This design was run with modified .lib files in place of the original ASAP7 PDK's. Gate delays, capacitances and power were changed (see the excerpt below), so these are not the results of the original ASAP7. The PDK's .lef, .gds and wire RC files are unchanged.

## config.mk

```make
export PLATFORM = asap7
export DESIGN_NAME = keypad_scan_encoder_flat
export DESIGN_NICKNAME = d
export VERILOG_FILES = /design/src/rtl/keypad_pkg.sv /design/src/rtl/keypad_scan_encoder_if.sv /design/src/rtl/keypad_sync.sv /design/src/rtl/keypad_scan_encoder.sv /design/src/flat_wrapper.sv
export SDC_FILE = /design/constraint.sdc
export NUM_CORES = 1
export LEC_CHECK = 0
export ABC_CLOCK_PERIOD_IN_PS = 240
export BC_NLDM_LIB_FILES = /design/modified/asap7sc7p5t_AO_RVT_FF_nldm_211120.lib /design/modified/asap7sc7p5t_INVBUF_RVT_FF_nldm_220122.lib /design/modified/asap7sc7p5t_OA_RVT_FF_nldm_211120.lib /design/modified/asap7sc7p5t_SIMPLE_RVT_FF_nldm_211120.lib /design/modified/asap7sc7p5t_SEQ_RVT_FF_nldm_220123.lib
export BUFFER_PORTS_ARGS = -buffer_cell BUFx3_ASAP7_75t_R
export CAP_MARGIN = 15
export CORE_ASPECT_RATIO = 0.9
export CORE_MARGIN = 1
export CORE_UTILIZATION = 45
export CORNER = BC
export CTS_CLUSTER_SIZE = 12
export DETAILED_ROUTE_END_ITERATION = 10
export PLACE_DENSITY_LB_ADDON = 0.1
export SKIP_LAST_GASP = 1
export SYNTH_ARGS = -nofsm -noshare
export SYNTH_HDL_FRONTEND = slang
export SYNTH_SLANG_ARGS = --single-unit
```

## constraint.sdc

```tcl
# times in ps, capacitances in fF
create_clock -name clk -period 240 [get_ports clk]
set_clock_uncertainty 15 [all_clocks]
set_input_delay 48 -clock clk [delete_from_list [all_inputs] [get_ports clk]]
set_output_delay 48 -clock clk [all_outputs]
set_load 1 [all_outputs]
```

## src/rtl/keypad_pkg.sv

```systemverilog
// Shared keypad geometry, key-code constants and the row/column to key-code map.
package keypad_pkg;

    localparam int NUM_ROWS = 4;
    localparam int NUM_COLS = 3;

    localparam logic [3:0] KEY_STAR = 4'hA;
    localparam logic [3:0] KEY_HASH = 4'hB;
    localparam logic [3:0] KEY_NONE = 4'h0;

    // Rows 0..2 carry digits 1..9 in reading order; the bottom row is *, 0, #.
    function automatic logic [3:0] key_code(input logic [1:0] row_idx, input logic [1:0] col_idx);
        logic [3:0] code;
        if (row_idx == 2'd3) begin
            case (col_idx)
                2'd0:    code = KEY_STAR;
                2'd1:    code = 4'd0;
                default: code = KEY_HASH;
            endcase
        end else begin
            code = {2'b00, row_idx} * 4'd3 + {2'b00, col_idx} + 4'd1;
        end
        return code;
    endfunction

endpackage

```

## src/rtl/keypad_scan_encoder_if.sv

```systemverilog
// Keypad pin lines (R, C) and the decoded key outputs (N, V, P) as one bundle.
interface keypad_scan_encoder_if;
    import keypad_pkg::*;

    logic [NUM_ROWS-1:0] R;
    logic [NUM_COLS-1:0] C;
    logic [3:0]          N;
    logic                V;
    logic                P;

    modport master (output R, output C, input N, input V, input P);
    modport slave  (input R, input C, output N, output V, output P);

endinterface

```

## src/rtl/keypad_sync.sv

```systemverilog
// Multi-stage flip-flop synchronizer, cleared to zero by the asynchronous reset.
module keypad_sync #(
    parameter int WIDTH  = 7,
    parameter int STAGES = 2
) (
    input  logic             clk,
    input  logic             rst_n,
    input  logic [WIDTH-1:0] d,
    output logic [WIDTH-1:0] q
);

    logic [WIDTH-1:0] stage_reg [STAGES];

    generate
        for (genvar gi = 0; gi < STAGES; gi++) begin : g_stage
            always_ff @(posedge clk or negedge rst_n) begin
                if (!rst_n) begin
                    stage_reg[gi] <= '0;
                end else if (gi == 0) begin
                    stage_reg[gi] <= d;
                end else begin
                    stage_reg[gi] <= stage_reg[(gi == 0) ? 0 : gi - 1];
                end
            end
        end
    endgenerate

    assign q = stage_reg[STAGES-1];

endmodule

```

## src/rtl/keypad_scan_encoder.sv

```systemverilog
// 4x3 keypad encoder: synchronize R/C, decode a single pressed key, register N/V/P.
// Define KEYPAD_DEBOUNCE_EN to require DEBOUNCE_CYCLES identical decodes before outputs update.
module keypad_scan_encoder
    import keypad_pkg::*;
#(
    parameter int SYNC_STAGES     = 2,
    parameter int DEBOUNCE_CYCLES = 4
) (
    input  logic                  clk,
    input  logic                  rst_n,
    keypad_scan_encoder_if.slave  bus
);

    generate
        if (SYNC_STAGES < 1 || SYNC_STAGES > 3) begin : g_bad_sync
            $error("SYNC_STAGES must be in 1..3");
        end
        if (DEBOUNCE_CYCLES < 1 || DEBOUNCE_CYCLES > 255) begin : g_bad_debounce
            $error("DEBOUNCE_CYCLES must be in 1..255");
        end
    endgenerate

    logic [NUM_ROWS+NUM_COLS-1:0] sync_rc;
    logic [NUM_ROWS-1:0]          sync_r;
    logic [NUM_COLS-1:0]          sync_c;

    keypad_sync #(
        .WIDTH  (NUM_ROWS + NUM_COLS),
        .STAGES (SYNC_STAGES)
    ) u_sync (
        .clk   (clk),
        .rst_n (rst_n),
        .d     ({bus.R, bus.C}),
        .q     (sync_rc)
    );

    assign sync_r = sync_rc[NUM_ROWS+NUM_COLS-1:NUM_COLS];
    assign sync_c = sync_rc[NUM_COLS-1:0];

    logic [1:0] row_idx;
    logic [1:0] col_idx;
    logic       dec_valid;
    logic [3:0] dec_code;

    always_comb begin
        row_idx   = 2'd0;
        col_idx   = 2'd0;
        dec_code  = KEY_NONE;
        for (int i = 0; i < NUM_ROWS; i++) begin
            if (sync_r[i]) row_idx = 2'(i);
        end
        for (int i = 0; i < NUM_COLS; i++) begin
            if (sync_c[i]) col_idx = 2'(i);
        end
        dec_valid = $onehot(sync_r) && $onehot(sync_c);
        if (dec_valid) dec_code = key_code(row_idx, col_idx);
    end

    logic update_en;

`ifdef KEYPAD_DEBOUNCE_EN
    logic [4:0] prev_dec_reg;
    logic [7:0] cnt_reg;
    logic [7:0] cnt_next;

    // Count of consecutive cycles the decode has held its current value, saturating at 255.
    always_comb begin
        cnt_next = 8'd1;
        if ({dec_valid, dec_code} == prev_dec_reg) begin
            cnt_next = (cnt_reg == 8'hFF) ? cnt_reg : cnt_reg + 8'd1;
        end
    end

    always_ff @(posedge clk or negedge rst_n) begin
        if (!rst_n) begin
            prev_dec_reg <= '0;
            cnt_reg      <= '0;
        end else begin
            prev_dec_reg <= {dec_valid, dec_code};
            cnt_reg      <= cnt_next;
        end
    end

    assign update_en = (cnt_next >= 8'(DEBOUNCE_CYCLES));
`else
    assign update_en = 1'b1;
`endif

    logic [3:0] n_reg;
    logic       v_reg;
    logic       p_reg;

    // Re-loading an unchanged decode leaves V/N as they are and keeps P low.
    always_ff @(posedge clk or negedge rst_n) begin
        if (!rst_n) begin
            n_reg <= KEY_NONE;
            v_reg <= 1'b0;
            p_reg <= 1'b0;
        end else if (update_en) begin
            n_reg <= dec_code;
            v_reg <= dec_valid;
            p_reg <= dec_valid && (!v_reg || (n_reg != dec_code));
        end else begin
            p_reg <= 1'b0;
        end
    end

    assign bus.N = n_reg;
    assign bus.V = v_reg;
    assign bus.P = p_reg;

endmodule

```

## src/flat_wrapper.sv

```systemverilog
// flat-port wrapper written by rule: the top's interface ports become plain ports
module keypad_scan_encoder_flat import keypad_pkg::*;
#(
    parameter int SYNC_STAGES     = 2,
    parameter int DEBOUNCE_CYCLES = 4
)
  (clk, rst_n, bus_R, bus_C, bus_N, bus_V, bus_P);
  keypad_scan_encoder_if bus_i ();
  input  logic clk;
  input  logic rst_n;
  input wire logic [$bits(bus_i.R)-1:0] bus_R;
  input wire logic [$bits(bus_i.C)-1:0] bus_C;
  output wire logic [$bits(bus_i.N)-1:0] bus_N;
  output wire logic [$bits(bus_i.V)-1:0] bus_V;
  output wire logic [$bits(bus_i.P)-1:0] bus_P;
  assign bus_i.R = bus_R;
  assign bus_i.C = bus_C;
  assign bus_N = bus_i.N;
  assign bus_V = bus_i.V;
  assign bus_P = bus_i.P;
  keypad_scan_encoder #(.SYNC_STAGES(SYNC_STAGES), .DEBOUNCE_CYCLES(DEBOUNCE_CYCLES)) u_core (.clk(clk), .rst_n(rst_n), .bus(bus_i));
endmodule
```

## asap7_excerpts/config.mk

```make
# Excerpt of asap7/config.mk
# A value set with ?= is a default, which the design's own settings replace.
export DONT_USE_CELLS          = *x1p*_ASAP7* *xp*_ASAP7*
export DONT_USE_CELLS          += SDF* ICG*
export MIN_ROUTING_LAYER       ?= M2
export MIN_CLK_ROUTING_LAYER   ?= M4
export MAX_ROUTING_LAYER       ?= M7
```

## asap7_excerpts/tech.lef

```lef
# Excerpt of asap7/lef/asap7_tech_1x_201209.lef
LAYER M1
  TYPE ROUTING ;
  DIRECTION VERTICAL ;
  PITCH 0.036 ;
  WIDTH 0.018 ;
END M1
LAYER M2
  TYPE ROUTING ;
  DIRECTION HORIZONTAL ;
  WIDTH 0.018 ;
  PITCH 0.045 0.036 ;
END M2
LAYER M3
  TYPE ROUTING ;
  DIRECTION VERTICAL ;
  PITCH 0.036 ;
  WIDTH 0.018 ;
END M3
LAYER M4
  TYPE ROUTING ;
  DIRECTION HORIZONTAL ;
  PITCH 0.048 ;
  WIDTH 0.024 ;
END M4
LAYER M5
  TYPE ROUTING ;
  DIRECTION VERTICAL ;
  PITCH 0.048 ;
  WIDTH 0.024 ;
END M5
LAYER M6
  TYPE ROUTING ;
  DIRECTION HORIZONTAL ;
  PITCH 0.064 ;
  WIDTH 0.032 ;
END M6
LAYER M7
  TYPE ROUTING ;
  DIRECTION VERTICAL ;
  PITCH 0.064 ;
  WIDTH 0.032 ;
  TYPE ROUTING ;
  DIRECTION VERTICAL ;
END M7
# Excerpt of asap7/lef/asap7sc7p5t_28_R_1x_220121a.lef
SITE asap7sc7p5t
  CLASS CORE ;
  SIZE 0.054 BY 0.270 ;
END asap7sc7p5t
```

## asap7_excerpts/setRC.tcl

```tcl
# Excerpt of asap7/setRC.tcl
# Resistance in kohm and capacitance in fF, per um of wire. Final timing uses extracted values instead.
set_layer_rc -layer M2 -resistance 4.62311E-02 -capacitance 1.84542E-01
set_layer_rc -layer M3 -resistance 3.63251E-02 -capacitance 1.53955E-01
set_layer_rc -layer M4 -resistance 2.03083E-02 -capacitance 1.89434E-01
set_layer_rc -layer M5 -resistance 1.93005E-02 -capacitance 1.71593E-01
set_layer_rc -layer M6 -resistance 1.18619E-02 -capacitance 1.76146E-01
set_layer_rc -layer M7 -resistance 1.25311E-02 -capacitance 1.47030E-01
set_wire_rc -signal -resistance 3.23151E-02 -capacitance 1.73323E-01
set_wire_rc -clock -resistance 5.13971E-02 -capacitance 1.44549E-01
```

## asap7_excerpts/modified/cells.lib

```liberty
/* modified .lib (not the original values) */
/* An excerpt, not the whole library; the values are the modified ones that the flow read. Cells:
   for some kinds of gate, the type with the most total area after synthesis (run 1). It also covers
   part of the worst setup path after layout (run 1). Delay tables are given for some arcs of that
   path, cut to the rows and columns near its slews and loads. Where several tables fit an arc's
   edges, the slowest sets its delay; tables that set no delay on this path are left out. The other
   tables are samples, cut to their first index points. All files have the units and conditions of
   the first. Everything else is left out. */
/* /design/modified/asap7sc7p5t_AO_RVT_FF_nldm_211120.lib (modified) */
library (asap7sc7p5t_AO_RVT_FF_nldm_211120) {
  delay_model : table_lookup;
  capacitive_load_unit (1,ff);
  leakage_power_unit : "1pW";
  time_unit : "1ps";
  voltage_unit : "1V";
  input_threshold_pct_fall : 50;
  input_threshold_pct_rise : 50;
  nom_voltage : 0.77;
  output_threshold_pct_fall : 50;
  output_threshold_pct_rise : 50;
  slew_lower_threshold_pct_fall : 10;
  slew_lower_threshold_pct_rise : 10;
  slew_upper_threshold_pct_fall : 90;
  slew_upper_threshold_pct_rise : 90;
  lu_table_template (delay_template_7x7_x1) {
    variable_1 : input_net_transition;
    variable_2 : total_output_net_capacitance;
  }
  cell (AO21x1_ASAP7_75t_R) {
    area : 0.08748;
    leakage_power () {
      value : 86.1159;
    }
    pin (Y) {
      direction : output;
      function : "(A1 * A2) + (B)";
      max_capacitance : 46.08;
      timing () {
        related_pin : "A1";
        timing_sense : positive_unate;
        timing_type : combinational;
        cell_rise (delay_template_7x7_x1) {
          index_1 ("5, 10");
          index_2 ("0.72, 1.44");
          values ( \
            "8.61385, 10.2029", \
            "9.22719, 10.8188" \
          );
        }
      }
    }
    pin (A1) {
      direction : input;
      capacitance : 0.669609;
    }
    pin (A2) {
      direction : input;
      capacitance : 0.684907;
    }
    pin (B) {
      direction : input;
      capacitance : 0.68522;
    }
  }
}
/* /design/modified/asap7sc7p5t_INVBUF_RVT_FF_nldm_220122.lib (modified) */
library (asap7sc7p5t_INVBUF_RVT_FF_nldm_211120) {
  lu_table_template (delay_template_7x7_x1) {
    variable_1 : input_net_transition;
    variable_2 : total_output_net_capacitance;
  }
  power_lut_template (power_template_7x7_x1) {
    variable_1 : input_transition_time;
    variable_2 : total_output_net_capacitance;
  }
  cell (BUFx6f_ASAP7_75t_R) {
    area : 0.1458;
    leakage_power () {
      value : 339.209;
    }
    pin (Y) {
      direction : output;
      function : "A";
      max_capacitance : 184.32;
      timing () {
        related_pin : "A";
        timing_sense : positive_unate;
        timing_type : combinational;
        cell_rise (delay_template_7x7_x1) {
          index_1 ("5, 10");
          index_2 ("2.88, 5.76, 11.52");
          values ( \
            "13.4155, 15.454, 18.979", \
            "15.3062, 17.3344, 20.8288" \
          );
        }
      }
      internal_power () {
        related_pin : "A";
        rise_power (power_template_7x7_x1) {
          index_1 ("5, 10");
          index_2 ("2.88, 5.76");
          values ( \
            "0.643741, 0.670044", \
            "0.628005, 0.652807" \
          );
        }
      }
    }
    pin (A) {
      direction : input;
      capacitance : 1.15985;
    }
  }
  cell (INVx1_ASAP7_75t_R) {
    area : 0.04374;
    leakage_power () {
      value : 22.5052;
    }
    pin (Y) {
      direction : output;
      function : "!A";
      max_capacitance : 46.08;
      internal_power () {
        related_pin : "A";
        rise_power (power_template_7x7_x1) {
          index_1 ("5, 10, 20");
          index_2 ("0.72, 1.44, 2.88");
          values ( \
            "0.157675, 0.162391, 0.16626", \
            "0.151814, 0.154652, 0.157525", \
            "0.153861, 0.15497, 0.155896" \
          );
        }
      }
    }
    pin (A) {
      direction : input;
      capacitance : 0.683716;
    }
  }
  cell (INVx2_ASAP7_75t_R) {
    area : 0.05832;
    pin (Y) {
      direction : output;
      function : "!A";
      max_capacitance : 92.16;
      timing () {
        related_pin : "A";
        timing_sense : negative_unate;
        timing_type : combinational;
        cell_fall (delay_template_7x7_x1) {
          index_1 ("20, 40, 80");
          index_2 ("1.44, 2.88");
          values ( \
            "8.43341, 11.8148", \
            "10.5837, 15.1534", \
            "13.0766, 19.139" \
          );
        }
      }
    }
    pin (A) {
      direction : input;
      capacitance : 1.32045;
    }
  }
}
/* /design/modified/asap7sc7p5t_OA_RVT_FF_nldm_211120.lib (modified) */
library (asap7sc7p5t_OA_RVT_FF_nldm_211120) {
  lu_table_template (delay_template_7x7_x1) {
    variable_1 : input_net_transition;
    variable_2 : total_output_net_capacitance;
  }
  cell (OA21x2_ASAP7_75t_R) {
    area : 0.10206;
    pin (Y) {
      direction : output;
      function : "(A1 * B) + (A2 * B)";
      max_capacitance : 92.16;
      timing () {
        related_pin : "B";
        timing_sense : positive_unate;
        timing_type : combinational;
        when : "(A1 * A2)";
        cell_fall (delay_template_7x7_x1) {
          index_1 ("5, 10");
          index_2 ("1.44, 2.88");
          values ( \
            "11.7196, 13.6785", \
            "13.2871, 15.2217" \
          );
        }
      }
    }
    pin (A1) {
      direction : input;
      capacitance : 0.686376;
    }
    pin (A2) {
      direction : input;
      capacitance : 0.719824;
    }
    pin (B) {
      direction : input;
      capacitance : 0.706316;
    }
  }
  cell (OA22x2_ASAP7_75t_R) {
    area : 0.1458;
    pin (Y) {
      direction : output;
      function : "(A1 * B1) + (A1 * B2) + (A2 * B1) + (A2 * B2)";
      max_capacitance : 92.16;
      timing () {
        related_pin : "A2";
        timing_sense : positive_unate;
        timing_type : combinational;
        when : "(!A1 * B1 * !B2)";
        cell_fall (delay_template_7x7_x1) {
          index_1 ("5, 10");
          index_2 ("1.44, 2.88, 5.76");
          values ( \
            "16.5524, 18.9983, 23.0203", \
            "17.8821, 20.327, 24.3577" \
          );
        }
      }
    }
    pin (A1) {
      direction : input;
      capacitance : 0.678004;
    }
    pin (A2) {
      direction : input;
      capacitance : 0.721046;
    }
    pin (B1) {
      direction : input;
      capacitance : 0.625155;
    }
    pin (B2) {
      direction : input;
      capacitance : 0.686209;
    }
  }
  cell (OAI21x1_ASAP7_75t_R) {
    area : 0.11664;
    leakage_power () {
      value : 66.8495;
    }
    pin (Y) {
      direction : output;
      function : "(!A1 * !A2) + (!B)";
      max_capacitance : 46.08;
    }
    pin (A1) {
      direction : input;
      capacitance : 1.37552;
    }
    pin (A2) {
      direction : input;
      capacitance : 1.1976;
    }
    pin (B) {
      direction : input;
      capacitance : 1.53057;
    }
  }
}
/* /design/modified/asap7sc7p5t_SIMPLE_RVT_FF_nldm_211120.lib (modified) */
library (asap7sc7p5t_SIMPLE_RVT_FF_nldm_250407) {
  lu_table_template (delay_template_7x7) {
    variable_1 : input_net_transition;
    variable_2 : total_output_net_capacitance;
  }
  cell (AND2x2_ASAP7_75t_R) {
    area : 0.08748;
    cell_leakage_power : 117.892;
    leakage_power () {
      value : 117.892;
    }
    pin (Y) {
      direction : output;
      function : "(A * B)";
      max_capacitance : 92.16;
      timing () {
        related_pin : "A";
        timing_sense : positive_unate;
        timing_type : combinational;
        cell_rise (delay_template_7x7) {
          index_1 ("5, 10");
          index_2 ("1.44, 2.88");
          values ( \
            "14.8064, 17.3417", \
            "15.7947, 18.3276" \
          );
        }
      }
    }
    pin (A) {
      direction : input;
      capacitance : 0.661667;
    }
    pin (B) {
      direction : input;
      capacitance : 0.675103;
    }
  }
  cell (NAND2x1_ASAP7_75t_R) {
    area : 0.08748;
    cell_leakage_power : 89.818;
    leakage_power () {
      value : 89.818;
    }
    pin (Y) {
      direction : output;
      function : "(!A) + (!B)";
      max_capacitance : 46.08;
      timing () {
        related_pin : "A";
        timing_sense : negative_unate;
        timing_type : combinational;
        cell_rise (delay_template_7x7) {
          index_1 ("5, 10, 20");
          index_2 ("0.72, 1.44, 2.88");
          values ( \
            "6.20395, 7.80576, 10.9194", \
            "7.51518, 9.12656, 12.2614", \
            "9.83544, 11.7527, 15.0112" \
          );
        }
      }
    }
    pin (A) {
      direction : input;
      capacitance : 1.26241;
    }
    pin (B) {
      direction : input;
      capacitance : 1.26424;
    }
  }
  cell (OR4x1_ASAP7_75t_R) {
    area : 0.10206;
    cell_leakage_power : 86.0455;
    leakage_power () {
      value : 86.0455;
    }
    pin (Y) {
      direction : output;
      function : "(A) + (B) + (C) + (D)";
      max_capacitance : 46.08;
      timing () {
        related_pin : "C";
        timing_sense : positive_unate;
        timing_type : combinational;
        cell_fall (delay_template_7x7) {
          index_1 ("10, 20");
          index_2 ("0.72, 1.44, 2.88");
          values ( \
            "17.3559, 19.2782, 22.4337", \
            "18.5398, 20.4597, 23.6154" \
          );
        }
      }
    }
    pin (A) {
      direction : input;
      capacitance : 0.860578;
    }
    pin (B) {
      direction : input;
      capacitance : 0.803875;
    }
    pin (C) {
      direction : input;
      capacitance : 0.802158;
    }
    pin (D) {
      direction : input;
      capacitance : 0.82588;
    }
  }
  cell (TIEHIx1_ASAP7_75t_R) {
    area : 0.04374;
    cell_leakage_power : 0.89944;
    leakage_power () {
      value : 0.89944;
    }
    pin (H) {
      direction : output;
      function : "1";
    }
  }
  cell (XNOR2x1_ASAP7_75t_R) {
    area : 0.17496;
    cell_leakage_power : 137.143;
    leakage_power () {
      value : 137.143;
    }
    pin (Y) {
      direction : output;
      function : "(A * B) + (!A * !B)";
      max_capacitance : 46.08;
      timing () {
        related_pin : "B";
        timing_sense : non_unate;
        timing_type : combinational;
        cell_rise (delay_template_7x7) {
          index_1 ("10, 20");
          index_2 ("0.72, 1.44, 2.88");
          values ( \
            "6.17522, 7.54446, 10.219", \
            "7.44272, 9.04107, 11.9152" \
          );
        }
      }
    }
    pin (A) {
      direction : input;
      capacitance : 2.26965;
    }
    pin (B) {
      direction : input;
      capacitance : 2.29397;
    }
  }
}
/* /design/modified/asap7sc7p5t_SEQ_RVT_FF_nldm_220123.lib (modified) */
library (asap7sc7p5t_SEQ_RVT_FF_nldm_220123) {
  lu_table_template (delay_template_7x7) {
    variable_1 : input_net_transition;
    variable_2 : total_output_net_capacitance;
  }
  power_lut_template (passive_power_template_7x1) {
    variable_1 : input_transition_time;
  }
  cell (DFFASRHQNx1_ASAP7_75t_R) {
    area : 0.37908;
    leakage_power () {
      value : 131.563;
    }
    pin (QN) {
      direction : output;
      function : "IQN";
      max_capacitance : 46.08;
      timing () {
        related_pin : "CLK";
        timing_sense : non_unate;
        timing_type : rising_edge;
        cell_rise (delay_template_7x7) {
          index_1 ("10, 20, 40");
          index_2 ("5.76, 11.52");
          values ( \
            "54.6339, 70.3089", \
            "57.2091, 72.8782", \
            "60.9403, 76.6031" \
          );
        }
      }
    }
    pin (CLK) {
      direction : input;
      capacitance : 0.493089;
      internal_power () {
        when : "(!D * !RESETN * !SETN * !QN)";
        rise_power (passive_power_template_7x1) {
          index_1 ("5, 10, 20");
          values ( \
            "0.311085, 0.306584, 0.302224" \
          );
        }
      }
    }
    pin (D) {
      direction : input;
      capacitance : 0.61096;
    }
    pin (RESETN) {
      direction : input;
      capacitance : 0.786851;
    }
    pin (SETN) {
      direction : input;
      capacitance : 1.14117;
    }
    ff (IQN,IQNN) {
      clear : "!SETN";
      clocked_on : "CLK";
      next_state : "!D";
      preset : "!RESETN";
    }
  }
}
```

The following results are with the modified .lib, not the original.
Word-level counts from Yosys, hierarchy flattened:

Index checks and enable logic that the tools add are counted.

* bits in registers: 20
* input bits: 9

* eq/ne operators: 5
* $mul: 1
* multiplexer cells: 8
* reduce and logical (&&, ||, !) cells: 5
* $add $sub $neg: 7

Operators with widths (number)
* $mux W4: 2
* $pmux W4 S2: 1
* $add A1 B1 Y2: 3
* $mux W2: 3
* $add A4 B1 Y4 const B: 1
* $add A4 B2 Y4: 1
* $eq A2 B1 Y1 const B: 2
* $mul A2 B2 Y4 const B: 1
* $ne A4 B4 Y1: 1
* $add A3 B3 Y3: 1
* $eq A3 B1 Y1 const B: 1
* $add A2 B1 Y2: 1
* $eq A2 B2 Y1 const B: 1
* $logic_and A1 B1 Y1: 2
* $logic_not A2 Y1: 1
* $mux W1: 2
* $logic_not A1 Y1: 1
* $logic_or A1 B1 Y1: 1

Logic depth before layout (Yosys ltp):

Gate-level depths: netlist (run 1).

* depth after elaboration: 11
* mapped depth: 7
* mapped depth without buffers: 6

By module:

A second synthesis (run 1) with hierarchy kept.

* cells, all modules: 95
* area total of the unflattened synthesis: 14.828 um^2

Modules (own cells, without submodules)
* keypad_scan_encoder: area an instance 7.946 um^2, cells each 59, instances 1, sequential area each 2.274 um^2
* keypad_sync: area an instance 6.882 um^2, cells each 36, instances 1, sequential area each 5.307 um^2

Worst setup path after synthesis (run 1):

OpenSTA, ideal clock, no wires.

* path type: register to register
* start point: register u_core.u_sync.stage_reg, in the netlist u_core.u_sync.q[4]
* end point: register u_core.p_reg, in the netlist u_core.bus.P
* arrival time: 143.6 ps
* cell stages (with the launch flop): 7
* library setup time: 14.0 ps
* required time: 211.0 ps
* path slack: 67.4 ps
* path through: DFFASRHQNx1 > INVx1 > AND2x2 > OA21x2 > OA22x2 > XNOR2x1 > OA31x2

* word-level cells in the longest chain between the ends: 11

RTL lines
* from (decl): RTL line keypad_sync.sv:12 `logic [WIDTH-1:0] stage_reg [STAGES];`
* from (signal, indexed assignment): RTL line keypad_sync.sv:22 `stage_reg[gi] <= stage_reg[(gi == 0) ? 0 : gi - 1];`
* $mux W1: RTL line keypad_scan_encoder.sv:50 `if (sync_r[i]) row_idx = 2'(i);`
* $mux W2 (2 in a row): RTL line keypad_scan_encoder.sv:50
* $mul A2 B2 Y4: RTL line keypad_pkg.sv:21 `code = {2'b00, row_idx} * 4'd3 + {2'b00, col_idx} + 4'd1;`
* $add A4 B2 Y4: RTL line keypad_pkg.sv:21
* $add A4 B1 Y4: RTL line keypad_pkg.sv:21
* $mux W4: RTL line keypad_pkg.sv:14 `if (row_idx == 2'd3) begin`
* $mux W4: RTL line keypad_scan_encoder.sv:56 `if (dec_valid) dec_code = key_code(row_idx, col_idx);`
* $ne A4 B4 Y1: RTL line keypad_scan_encoder.sv:102 `p_reg <= dec_valid && (!v_reg || (n_reg != dec_code));`
* $logic_or A1 B1 Y1: RTL line keypad_scan_encoder.sv:102
* $logic_and A1 B1 Y1 *: RTL line keypad_scan_encoder.sv:102
* to (signal assigned): RTL line keypad_scan_encoder.sv:102
* to (decl): RTL line keypad_scan_encoder.sv:91 `logic p_reg;`

Every way passes the cells marked *; elsewhere a longest branch is shown, timed or not.

Final worst setup path (run 1):

* start point: register u_core.u_sync.stage_reg, in the netlist u_core.u_sync.q[2]
* end point: register u_core.p_reg, in the netlist u_core.bus.P

* word-level cells in the longest chain between the ends: 8

RTL lines
* $mux W2: RTL line keypad_scan_encoder.sv:53 `if (sync_c[i]) col_idx = 2'(i);`
* $add A4 B2 Y4 (tied with other cells): RTL line keypad_pkg.sv:21
* $add A4 B1 Y4 / $pmux W4 S2 (equally long branches): RTL line keypad_pkg.sv:21, keypad_pkg.sv:15
* $mux W4: RTL line keypad_pkg.sv:14
* $mux W4: RTL line keypad_scan_encoder.sv:56
* $ne A4 B4 Y1: RTL line keypad_scan_encoder.sv:102
* $logic_or A1 B1 Y1: RTL line keypad_scan_encoder.sv:102
* $logic_and A1 B1 Y1 *: RTL line keypad_scan_encoder.sv:102

Marked as above.

Use of the excerpt's cells after synthesis (run 1):

Cells by type
* DFFASRHQNx1: number 20, area 7.582 um^2
* BUFx6f: number 5, area 0.729 um^2
* INVx1: number 16, area 0.700 um^2
* XNOR2x1: number 3, area 0.525 um^2
* AND2x2: number 5, area 0.437 um^2
* AO21x1: number 4, area 0.350 um^2
* NAND2x1: number 3, area 0.262 um^2
* OAI21x1: number 2, area 0.233 um^2
* OA21x2: number 2, area 0.204 um^2
* INVx2: number 3, area 0.175 um^2
* OA22x2: number 1, area 0.146 um^2
* OR4x1: number 1, area 0.102 um^2
* TIEHIx1: number 1, area 0.044 um^2
* types not in the excerpt (9): number 11, area 1.458 um^2
* total: number 77, area 12.947 um^2

Worst setup path after layout (run 1), arc by arc:

With extracted wires. A load is pins plus wire; the timer also models wire resistance, so a delay can differ from the table's value at that load.

* path type: register to register
* clock arrival at the launching flip-flop: 39.7 ps

Arcs
* DFFASRHQNx1: arc CLK->QN, edge in and out rise->rise, input wire delay 0.0 ps, slew at the input 28.3 ps, fanout 9, load capacitance 9.78 fF, cell delay 68.7 ps, arrival at the output 108.5 ps
* INVx2: arc A->Y, edge in and out rise->fall, input wire delay 1.9 ps, slew at the input 67.0 ps, fanout 1, load capacitance 0.93 fF, cell delay 10.3 ps, arrival at the output 120.7 ps
* OR4x1: arc C->Y, edge in and out fall->fall, input wire delay 0.1 ps, slew at the input 15.0 ps, fanout 1, load capacitance 0.90 fF, cell delay 18.4 ps, arrival at the output 139.1 ps
* OA21x2: arc B->Y, edge in and out fall->fall, input wire delay 0.1 ps, slew at the input 7.6 ps, fanout 1, load capacitance 0.96 fF, cell delay 11.9 ps, arrival at the output 151.1 ps
* OA22x2: arc A2->Y, edge in and out fall->fall, input wire delay 0.1 ps, slew at the input 6.6 ps, fanout 2, load capacitance 3.30 fF, cell delay 19.9 ps, arrival at the output 171.1 ps
* XNOR2x1: arc B->Y, edge in and out fall->rise, input wire delay 0.3 ps, slew at the input 13.9 ps, fanout 1, load capacitance 1.30 fF, cell delay 7.8 ps, arrival at the output 179.2 ps
* OA31x2: arc A2->Y, edge in and out rise->rise, input wire delay 0.2 ps, slew at the input 12.2 ps, fanout 1, load capacitance 0.64 fF, cell delay 18.7 ps, arrival at the output 198.0 ps

* arrival time: 198.1 ps
* required time: 253.8 ps
* path slack: 55.7 ps

The following results are with the modified .lib, not the original.
==> results of run 1 <==
-- per-stage QoR --
step	hold WS [ps]	instances	utilization, %	instance area (um2)
floorplan	15.7	96	-	13.8
CTS	3.85	153	59.5	16.2
detailed placement	16.1	141	56.1	15.3
finish	4.73	153	59.5	16.2
global route	1.15	153	59.5	16.2
global placement	15.7	141	56.1	15.3
-- cell families (layout without fill, tap and decap cells) --
family                    count (synthesis)  in the layout  share of synthesized area (%)
xor gates and xnor gates                  6              6                           7.88
AOI/OAI and AO/OA                        12             12                           11.1
and+or+nand+nor                          14             14                           9.68
buffers and inverters                    24             45                           12.4
DFF                                      20             20                           58.6
other                                     1             20                          0.338
-- layer usage --
| metal | track usage, % | vias up | part of all wire (%) |
|---|---|---|---|
| M2 | 7.81 | 391 | 36 |
| M7 | 0 | - | 0 |
| M3 | 8.71 | 34 | 48 |
| M1 | - | 283 | - |
| M4 | 2.45 | 11 | 8.8 |
| M6 | 0 | 0 | 0 |
| M5 | 2.44 | 0 | 5.7 |
-- power by group --
part	total [mW]	internal (mW)	leakage (nW)	switching (mW)
clock network	0.0633	0.0267	0.283	0.0366
logic	0.0418	0.0237	4.86	0.0180
registers	0.100	0.0926	1.58	0.00741
-- worst min-delay path by stage --
stage	depth (start not counted)	slack (ps)	to	from
final	2	5	u_core.u_sync.stage_reg[13]	bus_R[3]
after global routing	2	1	u_core.u_sync.stage_reg[11]	bus_R[1]
after CTS	2	4	u_core.u_sync.stage_reg[8]	bus_C[1]
after detailed placement	1	16	u_core.u_sync.q[6]	u_core.u_sync.stage_reg[13]
after global placement	1	16	u_core.u_sync.q[3]	u_core.u_sync.stage_reg[10]
after floorplan	1	16	u_core.u_sync.q[0]	u_core.u_sync.stage_reg[7]
-- placed cells by master (no fill, tap or decap) --
master       count
OA22x2           1
XNOR2x1          3
AO22x1           1
OR4x1            1
OR2x2            1
XOR2x1           1
INVx2            3
INVx1           16
OR3x1            1
BUFx2           11
AND4x1           1
AND2x2           5
OA31x2           1
AO221x2          1
BUFx4f           1
DFFASRHQNx1     20
AO21x1           4
TIEHIx1         20
AND3x1           2
NAND2x1          3
OAI21x1          2
BUFx3           14
OA21x2           2
XNOR2x2          2
-- final cells by class --
| type | count | area (um2) | share of cell area (%) |
|---|---|---|---|
| Sequential cell | 20 | 7.58 | 46.7 |
| Multi-Input combinational cell | 32 | 3.72 | 22.9 |
| Timing Repair Buffer | 22 | 1.81 | 11.1 |
| Tap cell | 36 | 1.05 | 6.46 |
| Inverter | 19 | 0.875 | 5.39 |
| Tie cell | 20 | 0.875 | 5.39 |
| Clock buffer | 4 | 0.335 | 2.06 |
==> impl_metrics.toml, run 1 <==
[status]
status = "completed"

[power_and_ir_drop]
p_leak_nw = 6.73
finalPower_uw = 205
ir_drop_v = 0.00536
p_per_area_nw_per_um2 = 12600

[route]
avgViaCountPerCell = 4.70
wl_m3_um = 76
drtIter0Drc = 30
wl_m2_um = 58
drc = 0
wl_m4_um = 14
wire_per_inst_um = 1.04
vias = 719
drt_wl_total_um = 159
drtAntennaViolNets = 0
first_pass_iters = 2

[floorplanning]
start_util_pct = 47.4
die_w_um = 7.65
die-area_um2 = 54.3
ios = 15
die_h_um = 7.09
core_um2 = 27.3
rows = 18

[yosys]
synth_cell_types = 22
ys_seq_elements = 20
ys_seq_area_share_pct = 58.6
syn_inst = 77
yosys_warnings = 1
yosysMostFrequentCell = "DFFASRHQNx1"
async_flop_share_pct = 100
netlist.area_leader.share_pct = 58.6
syn_area_um2 = 12.9
synth_common_cells = "20 x DFFASRHQNx1, 16 x INVx1, 5 x AND2x2, 5 x BUFx6f, 4 x AO21x1"
synthFlopType = "DFFASRHQNx1"
synth.area.top_cells = "DFFASRHQNx1 59%, BUFx6f 5.6%, INVx1 5.4%, XNOR2x1 4.1%, AND2x2 3.4%"
synth_area_per_cell_um2 = 0.168
synth_top_area_cell = "DFFASRHQNx1"

[clock_tree]
cts.sink_count = 20
htreeDepth = 1
postCtsSetupRepairBufs = 0
clk_pin_slew_ps = 28
root_buffer = "BUFx2"
cts_buffer_depth = 2
cts_tree = "built"
numCtsBuffers = 3
clock_latency_ps = 40
ctsResizeCount = 0
hold_buffers = 8

[worst_setup_path]
cp.required_ps = 254
r2r_start = "u_core.u_sync.q[2]"
crit_chain = "INVx2 -> OR4x1 -> OA21x2 -> OA22x2 -> XNOR2x1 -> OA31x2"
cpMaxStageDelayCell = "DFFASRHQNx1"
cp_max_fo = 9
crit_start = "u_core.u_sync.q[2]"
cp.arrival_ps = 198
r2r_end = "u_core.bus.P"
endpoint = "u_core.bus.P"
end_kind = "register"
worstRegToRegCells = 6
regToRegSetupSlack_ps = 56
critPathTopFamily = "flip-flops"
cp.depth = 6
cpPeakStageDelay_ps = 69
worst-path-buf-inv = 1
critPathLaunchType = "register"
critPathKind = "reg -> reg"

[grt]
grt_pass1_wl_um = 292
grt_pass1_vias = 757
grt-ovfl-total = 0
track_usage_pct = 4.33
grt_max_degree = 21

[sta]
worst_slew_pin_slew_ps = 67.0
setup-tns-final_ps = 0
slew_headroom_pct = 79.1
period_minus_slack_ps = 184
fin_crit_sh_pct = 76.8
hold_viol = 0
fmax_ghz = 5.43
slew_viol_final = 0
setup-violations-final = 0
setup_slack_ps = 55.7
grt_setup_unrepaired = "no"

[place]
port-buffer-count = 14
gp_congestion = 0.460
dpl.hpwl_um = 124
dp_worst_setup_slack_ps = 61.2

[cells_and_area]
finalNetCount = 127
drive_gt1_share_pct = 35.9
area_delta_synth_final_pct = 25.5
n_antenna_cell = 0
final.fill_count = 150

[job]
max_cap_violations = 0

[worst_hold_path]
hp-class = "in -> reg"
Power figures use the tool's default switching activity.
==> inputs of run 2 (changes only) <==
--- a/config.mk
+++ b/config.mk
@@ -5,7 +5,8 @@
 export SDC_FILE = /design/constraint.sdc
 export NUM_CORES = 1
 export LEC_CHECK = 0
-export ABC_CLOCK_PERIOD_IN_PS = 240
+export ABC_AREA = 1
+export ABC_CLOCK_PERIOD_IN_PS = 150
 export BC_NLDM_LIB_FILES = /design/modified/asap7sc7p5t_AO_RVT_FF_nldm_211120.lib /design/modified/asap7sc7p5t_INVBUF_RVT_FF_nldm_220122.lib /design/modified/asap7sc7p5t_OA_RVT_FF_nldm_211120.lib /design/modified/asap7sc7p5t_SIMPLE_RVT_FF_nldm_211120.lib /design/modified/asap7sc7p5t_SEQ_RVT_FF_nldm_220123.lib
 export BUFFER_PORTS_ARGS = -buffer_cell BUFx3_ASAP7_75t_R
 export CAP_MARGIN = 15
==> constraint.sdc (replaced) <==
# times in ps, capacitances in fF
create_clock -name clk -period 150 [get_ports clk]
set_clock_uncertainty 15 [all_clocks]
set_input_delay 30 -clock clk [delete_from_list [all_inputs] [get_ports clk]]
set_output_delay 30 -clock clk [all_outputs]
set_load 1 [all_outputs]
The following results are with the modified .lib, not the original.
==> run 2 against run 1 <==
Effect of this change: the run now ends with setup timing unresolved; synthesized cell count grew 36%; cell count grew 51%; sequential power up 56%; flip-flop and latch count did not move; worst hold slack improved by 2.6 ps; via count increased by 55%; first-iteration DRC count shrank 83%; sequential share of layout area is 15 points lower; critical endpoint unchanged.
==> impl_metrics.toml, run 2 <==
[status]
status = "finished, violations left"
violations = "setup timing"

[cells_and_area]
layout_common_cells = "39 x BUFx3, 26 x BUFx2, 20 x DFFASRHQNx1, 20 x TIEHIx1, 13 x NOR2x1"
drive_gt1_share_pct = 50.8
stdcell_count = 231
final_common_cell = "BUFx3"
n_antenna_cell = 0
finalNetCount = 201
final.fill_count = 183
seq_area_um2 = 7.58
area_delta_synth_final_pct = 46.8
multi_input_area_um2 = 7.22

[yosys]
synth_area_per_cell_um2 = 0.156
netlist.area_leader.share_pct = 46.3
syn_area_um2 = 16.4
synth_cell_types = 25
synth_common_cells = "20 x DFFASRHQNx1, 16 x INVx1, 15 x NOR2x1"
synthFlopType = "DFFASRHQNx1"
yosys_warnings = 1
ys_seq_elements = 20
async_flop_share_pct = 100
synth_top_area_cell = "DFFASRHQNx1"
syn_inst = 105
yosysMostFrequentCell = "DFFASRHQNx1"
synth.area.top_cells = "DFFASRHQNx1 46%, NOR2x1 8.0%, AOI21x1 7.8%, NAND2x1 5.3%, XOR2x2 4.9%"
ys_seq_area_share_pct = 46.3

[route]
drc = 0
wire_per_inst_um = 1.17
avgViaCountPerCell = 4.83
vias = 1116
drtAntennaViolNets = 0
drt_wl_total_um = 271
drtIter0Drc = 5
first_pass_iters = 2

[sta]
period_minus_slack_ps = 187
setup_slack_ps = -36.5
hold_viol = 0
worst_slew_pin_slew_ps = 77.5
grt_setup_unrepaired = "yes"
setup-violations-final = 12
fin_crit_sh_pct = 124
slew_viol_final = 0
fmax_ghz = 5.36
slew_headroom_pct = 75.8

[worst_setup_path]
critPathLaunchType = "register"
end_kind = "register"
worstRegToRegCells = 10
crit_chain = "INVx2 -> NAND2x2 -> AOI21x1 -> BUFx3 -> OAI21x1 -> AOI21x1 -> NOR3x1 -> NOR2x1 -> NOR2x1 -> AOI21x1"
cpPeakStageDelay_ps = 60
crit_start = "u_core.u_sync.q[5]"
cp_common_cell = "AOI21x1"
cp.arrival_ps = 202
critPathKind = "reg -> reg"
critPathTopFamily = "flip-flops"
cpMaxStageDelayCell = "DFFASRHQNx1"
cp.required_ps = 165
r2r_start = "u_core.u_sync.q[5]"
worst-path-buf-inv = 2
regToRegSetupSlack_ps = -37
r2r_end = "u_core.bus.P"
cp_max_fo = 5

[power_and_ir_drop]
p_per_area_nw_per_um2 = 16900
ir_drop_v = 0.00526
finalPower_uw = 408
p_leak_nw = 14.1

[floorplanning]
start_util_pct = 48.0
ios = 15
die_w_um = 8.36
die_h_um = 7.73
rows = 20
core_um2 = 34.1
die-area_um2 = 64.6

[place]
dpl.hpwl_um = 194
gp_congestion = 0.469
dp_worst_setup_slack_ps = -33.5
port-buffer-count = 14
dp_cells = 194

[clock_tree]
root_buffer = "BUFx2"
clock_latency_ps = 42
numCtsBuffers = 3
clk_pin_slew_ps = 33
cts_buffer_depth = 2
cts_tree = "built"
cts.sink_count = 20
htreeDepth = 1

[worst_hold_path]
hp-class = "in -> async"

[grt]
grt_pass1_wl_um = 465
grt_max_degree = 21
grt_pass1_vias = 1162
track_usage_pct = 5.80
grt-ovfl-total = 0

[job]
max_cap_violations = 0
## run 2: power by group
group	leakage, nW	total (mW)	switching [mW]	internal [mW]
Combinational	12.3	0.154	0.0722	0.0819
Sequential	1.58	0.156	0.00892	0.147
Clock	0.203	0.0973	0.0662	0.0310
Total	14.1	0.408	0.147	0.260
## run 2: worst max path at each step
stage                    to  depth (start not counted)
3_5_place_dp   u_core.bus.P                          9
4_1_cts        u_core.bus.P                          9
2_1_floorplan  u_core.bus.P                         10
3_3_place_gp   u_core.bus.P                          9
5_1_grt        u_core.bus.P                         10
6_report       u_core.bus.P                         10
## run 2: metrics by stage
stage	TNS, ps	hold slack (ps)	area (um2)	utilization, %
5_1_grt	-256	8.26	24.1	70.5
4_1_cts	-210	10.1	23.6	69.2
2_1_floorplan	-54.0	-1.06	17.4	-
3_5_place_dp	-123	16.3	20.9	61.3
6_report	-192	7.30	24.1	70.5
3_3_place_gp	-118	15.9	20.9	61.3
## run 2: final cells by class
type | count | share of cell area [%]
inverter | 19 | 4.00
tie | 20 | 3.64
tap | 40 | 4.85
timing repair buffer | 68 | 24.8
clock buffer | 3 | 0.909
sequential | 20 | 31.5
multi-input combinational | 60 | 30.0
clock inverter | 1 | 0.303
## run 2: cell families (layout without fill, tap and decap cells)
logic type             count (synthesis)  count (layout)  synth area share [%]
AND/OR/NAND/NOR                       33              33                  21.0
buffers and inverters                 24              91                  10.9
AO/OA/AOI/OAI                         20              20                  14.7
flip-flops                            20              20                  46.3
XOR/XNOR                               7               7                  6.94
other                                  1              20                 0.267
## run 2: worst min-delay path: stages
cell	delay, ps
BUFx2	12
BUFx3	13
BUFx2	38
## run 2: layer usage
| layer | wire length [um] | share of wire (%) | global-route usage, % |
|---|---|---|---|
| M2 | 100 | 37 | 11.5 |
| M3 | 148 | 55 | 12.7 |
| M4 | 14 | 5.2 | 2.03 |
| M5 | 7 | 2.6 | 2.06 |
| M6 | 0 | 0 | 0 |
| M7 | 0 | 0 | 0 |
## run 2: repair_timing
item                                   CTS  global route
pin swaps                                2             5
endpoints found under the hold margin   27             0
gates resized for setup                  7             3
setup endpoints to repair               12            12
hold buffers                            23             0
setup buffers                            6             5
==> inputs of run 3 (changes only) <==
--- a/config.mk
+++ b/config.mk
@@ -8,7 +8,6 @@
 export ABC_AREA = 1
 export ABC_CLOCK_PERIOD_IN_PS = 150
 export BC_NLDM_LIB_FILES = /design/modified/asap7sc7p5t_AO_RVT_FF_nldm_211120.lib /design/modified/asap7sc7p5t_INVBUF_RVT_FF_nldm_220122.lib /design/modified/asap7sc7p5t_OA_RVT_FF_nldm_211120.lib /design/modified/asap7sc7p5t_SIMPLE_RVT_FF_nldm_211120.lib /design/modified/asap7sc7p5t_SEQ_RVT_FF_nldm_220123.lib
-export BUFFER_PORTS_ARGS = -buffer_cell BUFx3_ASAP7_75t_R
 export CAP_MARGIN = 15
 export CORE_ASPECT_RATIO = 0.9
 export CORE_MARGIN = 1
@@ -16,6 +15,7 @@
 export CORNER = BC
 export CTS_CLUSTER_SIZE = 12
 export DETAILED_ROUTE_END_ITERATION = 10
+export DONT_BUFFER_PORTS = 1
 export PLACE_DENSITY_LB_ADDON = 0.1
 export SKIP_LAST_GASP = 1
 export SYNTH_ARGS = -nofsm -noshare
The following results are with the modified .lib, not the original.
==> run 3 against run 2 <==
Effect of this change: the flow still finishes with violations (setup timing); die area stayed put; cell area decreased by 7.2%; non-clock buffer count down 18; critical path depth shrank 1; largest power group unchanged; sequential power barely moved; clock power rose by 5%; first-iteration DRC count grew to 3.6 times the previous value; maximum frequency increased by 0.88%; register-to-register slack gained 2 ps; flip-flop and latch count unchanged; combinational power fell by 11%; highest routed layer unchanged; setup slack improved by 1.6 ps.
==> impl_metrics.toml, run 3 (synthesis results as in run 2) <==
[status]
status = "finished, violations left"
violations = "setup timing"

[worst_setup_path]
cpPeakStageDelay_ps = 57
cp.required_ps = 165
crit_start = "u_core.u_sync.q[5]"
cp.arrival_ps = 199
critPathLaunchType = "register"
crit_chain = "BUFx3 -> NAND2x1 -> AO21x2 -> OR3x2 -> NOR2x2 -> AOI21x1 -> NAND2x1 -> NOR2x1 -> AOI21x1"
cpMaxStageDelayCell = "DFFASRHQNx1"
cp_max_fo = 5
end_kind = "register"
critPathKind = "reg -> reg"
r2r_start = "u_core.u_sync.q[5]"

[worst_hold_path]
hp-class = "in -> reg"
min_from = "bus_C[1]"

[cells_and_area]
area_delta_synth_final_pct = 36.3
utilization_pct = 65.5
finalNetCount = 183
fin_area_um2 = 22.3
final_common_cell = "BUFx2"
n_antenna_cell = 0
final.fill_count = 183
seq_area_um2 = 7.58
layout_common_cells = "29 x BUFx2, 20 x DFFASRHQNx1, 20 x TIEHIx1, 19 x BUFx3"
drive_gt1_share_pct = 43.9
multi_input_area_um2 = 7.16
stdcell_count = 213

[route]
vias = 1027
avgViaCountPerCell = 4.82
drtIter0Drc = 18
first_pass_iters = 2
drc = 0
drt_wl_total_um = 242
wire_per_inst_um = 1.14
drtAntennaViolNets = 0

[power_and_ir_drop]
intPower_uw = 259
p_leak_nw = 12.0
pwr-share-seq_pct = 39.4
sw_frac_of_total_pct = 34.6
p_clk_share_pct = 25.8
p_per_area_nw_per_um2 = 17700
comb_power_share_pct = 34.7
power.switching_uw = 137
ir_drop_v = 0.00472

[clock_tree]
clock_latency_ps = 40
clk_pin_slew_ps = 30
cts_tree = "built"
numCtsBuffers = 3
htreeDepth = 1
root_buffer = "BUFx2"
cts.sink_count = 20
cts_buffer_depth = 2

[grt]
grt_pass1_vias = 1084
grt-ovfl-total = 0
grt_pass1_wl_um = 450
grt_max_degree = 19
track_usage_pct = 5.58

[floorplanning]
ios = 15
die-area_um2 = 64.6
start_util_pct = 48.0
rows = 20
die_h_um = 7.73
die_w_um = 8.36
core_um2 = 34.1

[sta]
fin_crit_sh_pct = 123
setup-tns-final_ps = -133
setup_slack_ps = -34.9
fmax_ghz = 5.41
setup-violations-final = 6
slew_headroom_pct = 79.9
period_minus_slack_ps = 185
grt_setup_unrepaired = "yes"
slew_viol_final = 0
hold_viol = 0
worst_slew_pin_slew_ps = 64.4

[place]
placed_area_um2 = 19.7
dp_cells = 180
port-buffer-count = 0
dpl.hpwl_um = 191
gp_congestion = 0.472

[job]
max_cap_violations = 0
[run 3: cell count changes in the layout (fill, tap and decap cells not counted), moves of 2 or more]
cell / previous run / this run
BUFx3: 39 / 19
INVx2: 7 / 5
INVx1: 11 / 13
BUFx2: 26 / 29
[run 3: final cells by class]
cell class,instances,share of cell area (%)
clock buffer,4,1.50
multi-input combinational,60,32.0
tap,40,5.22
timing repair buffer,50,19.2
sequential,20,33.9
tie,20,3.92
inverter,19,4.18
[run 3: metal layers]
metal	vias to the layer above	track usage, %	wire length, um
M4	12	2.23	19
M5	0	1.92	8
M1	431	-	-
M2	546	11.2	89
M3	38	12.0	125
M6	0	0	0
M7	-	0	0
[run 3: timing repair]
| item | in CTS | in global routing |
|---|---|---|
| hold buffers | 26 | 0 |
| pin swaps | 2 | 2 |
| resized for setup | 3 | 2 |
| setup buffers | 3 | 0 |
| setup endpoints to repair | 9 | 10 |
| hold endpoints to repair | 27 | 0 |
[run 3: through the flow]
| stage | hold WS [ps] | power (mW) | setup slack (ps) |
|---|---|---|---|
| floorplan | -1.06 | 0.257 | -29.8 |
| global placement | -0.649 | 0.274 | -32.4 |
| detailed placement | -0.683 | 0.275 | -33.6 |
| finish | 1.61 | 0.396 | -34.9 |
| global route | 0.0602 | 0.410 | -42.5 |
| CTS | 0.223 | 0.399 | -35.0 |
[run 3: path summary, 6_finish.rpt]
| check | endpoint | slack (ps) | cells after the start |
|---|---|---|---|
| setup / recovery | u_core.bus.P | -35 | 9 |
| hold / removal | u_core.u_sync.stage_reg[8] | 2 | 3 |
| setup reg to reg | u_core.bus.P | -35 | 9 |
| hold reg to reg | u_core.u_sync.q[0] | 14 | 1 |
| max in group asynchronous | u_core.u_sync.q[4] | 59 | 5 |
| min in group asynchronous | u_core.u_sync.q[6] | 9 | 4 |
[run 3: power groups by stage]
stage,sequential (mW),clock [mW],combinational [mW]
2_1_floorplan,0.157,0,0.0996
3_3_place_gp,0.160,0,0.114
3_5_place_dp,0.160,0,0.115
4_1_cts,0.156,0.106,0.138
5_1_grt,0.157,0.110,0.143
6_report,0.156,0.102,0.137
[run 3: critical path, delay by kind of cell (launching register included)]
| kind | cells | cell delay [ps] |
|---|---|---|
| buffers and inverters | 1 | 23 |
| and+or+nand+nor | 5 | 50 |
| AOI/OAI and AO/OA | 3 | 27 |
| DFF | 1 | 57 |
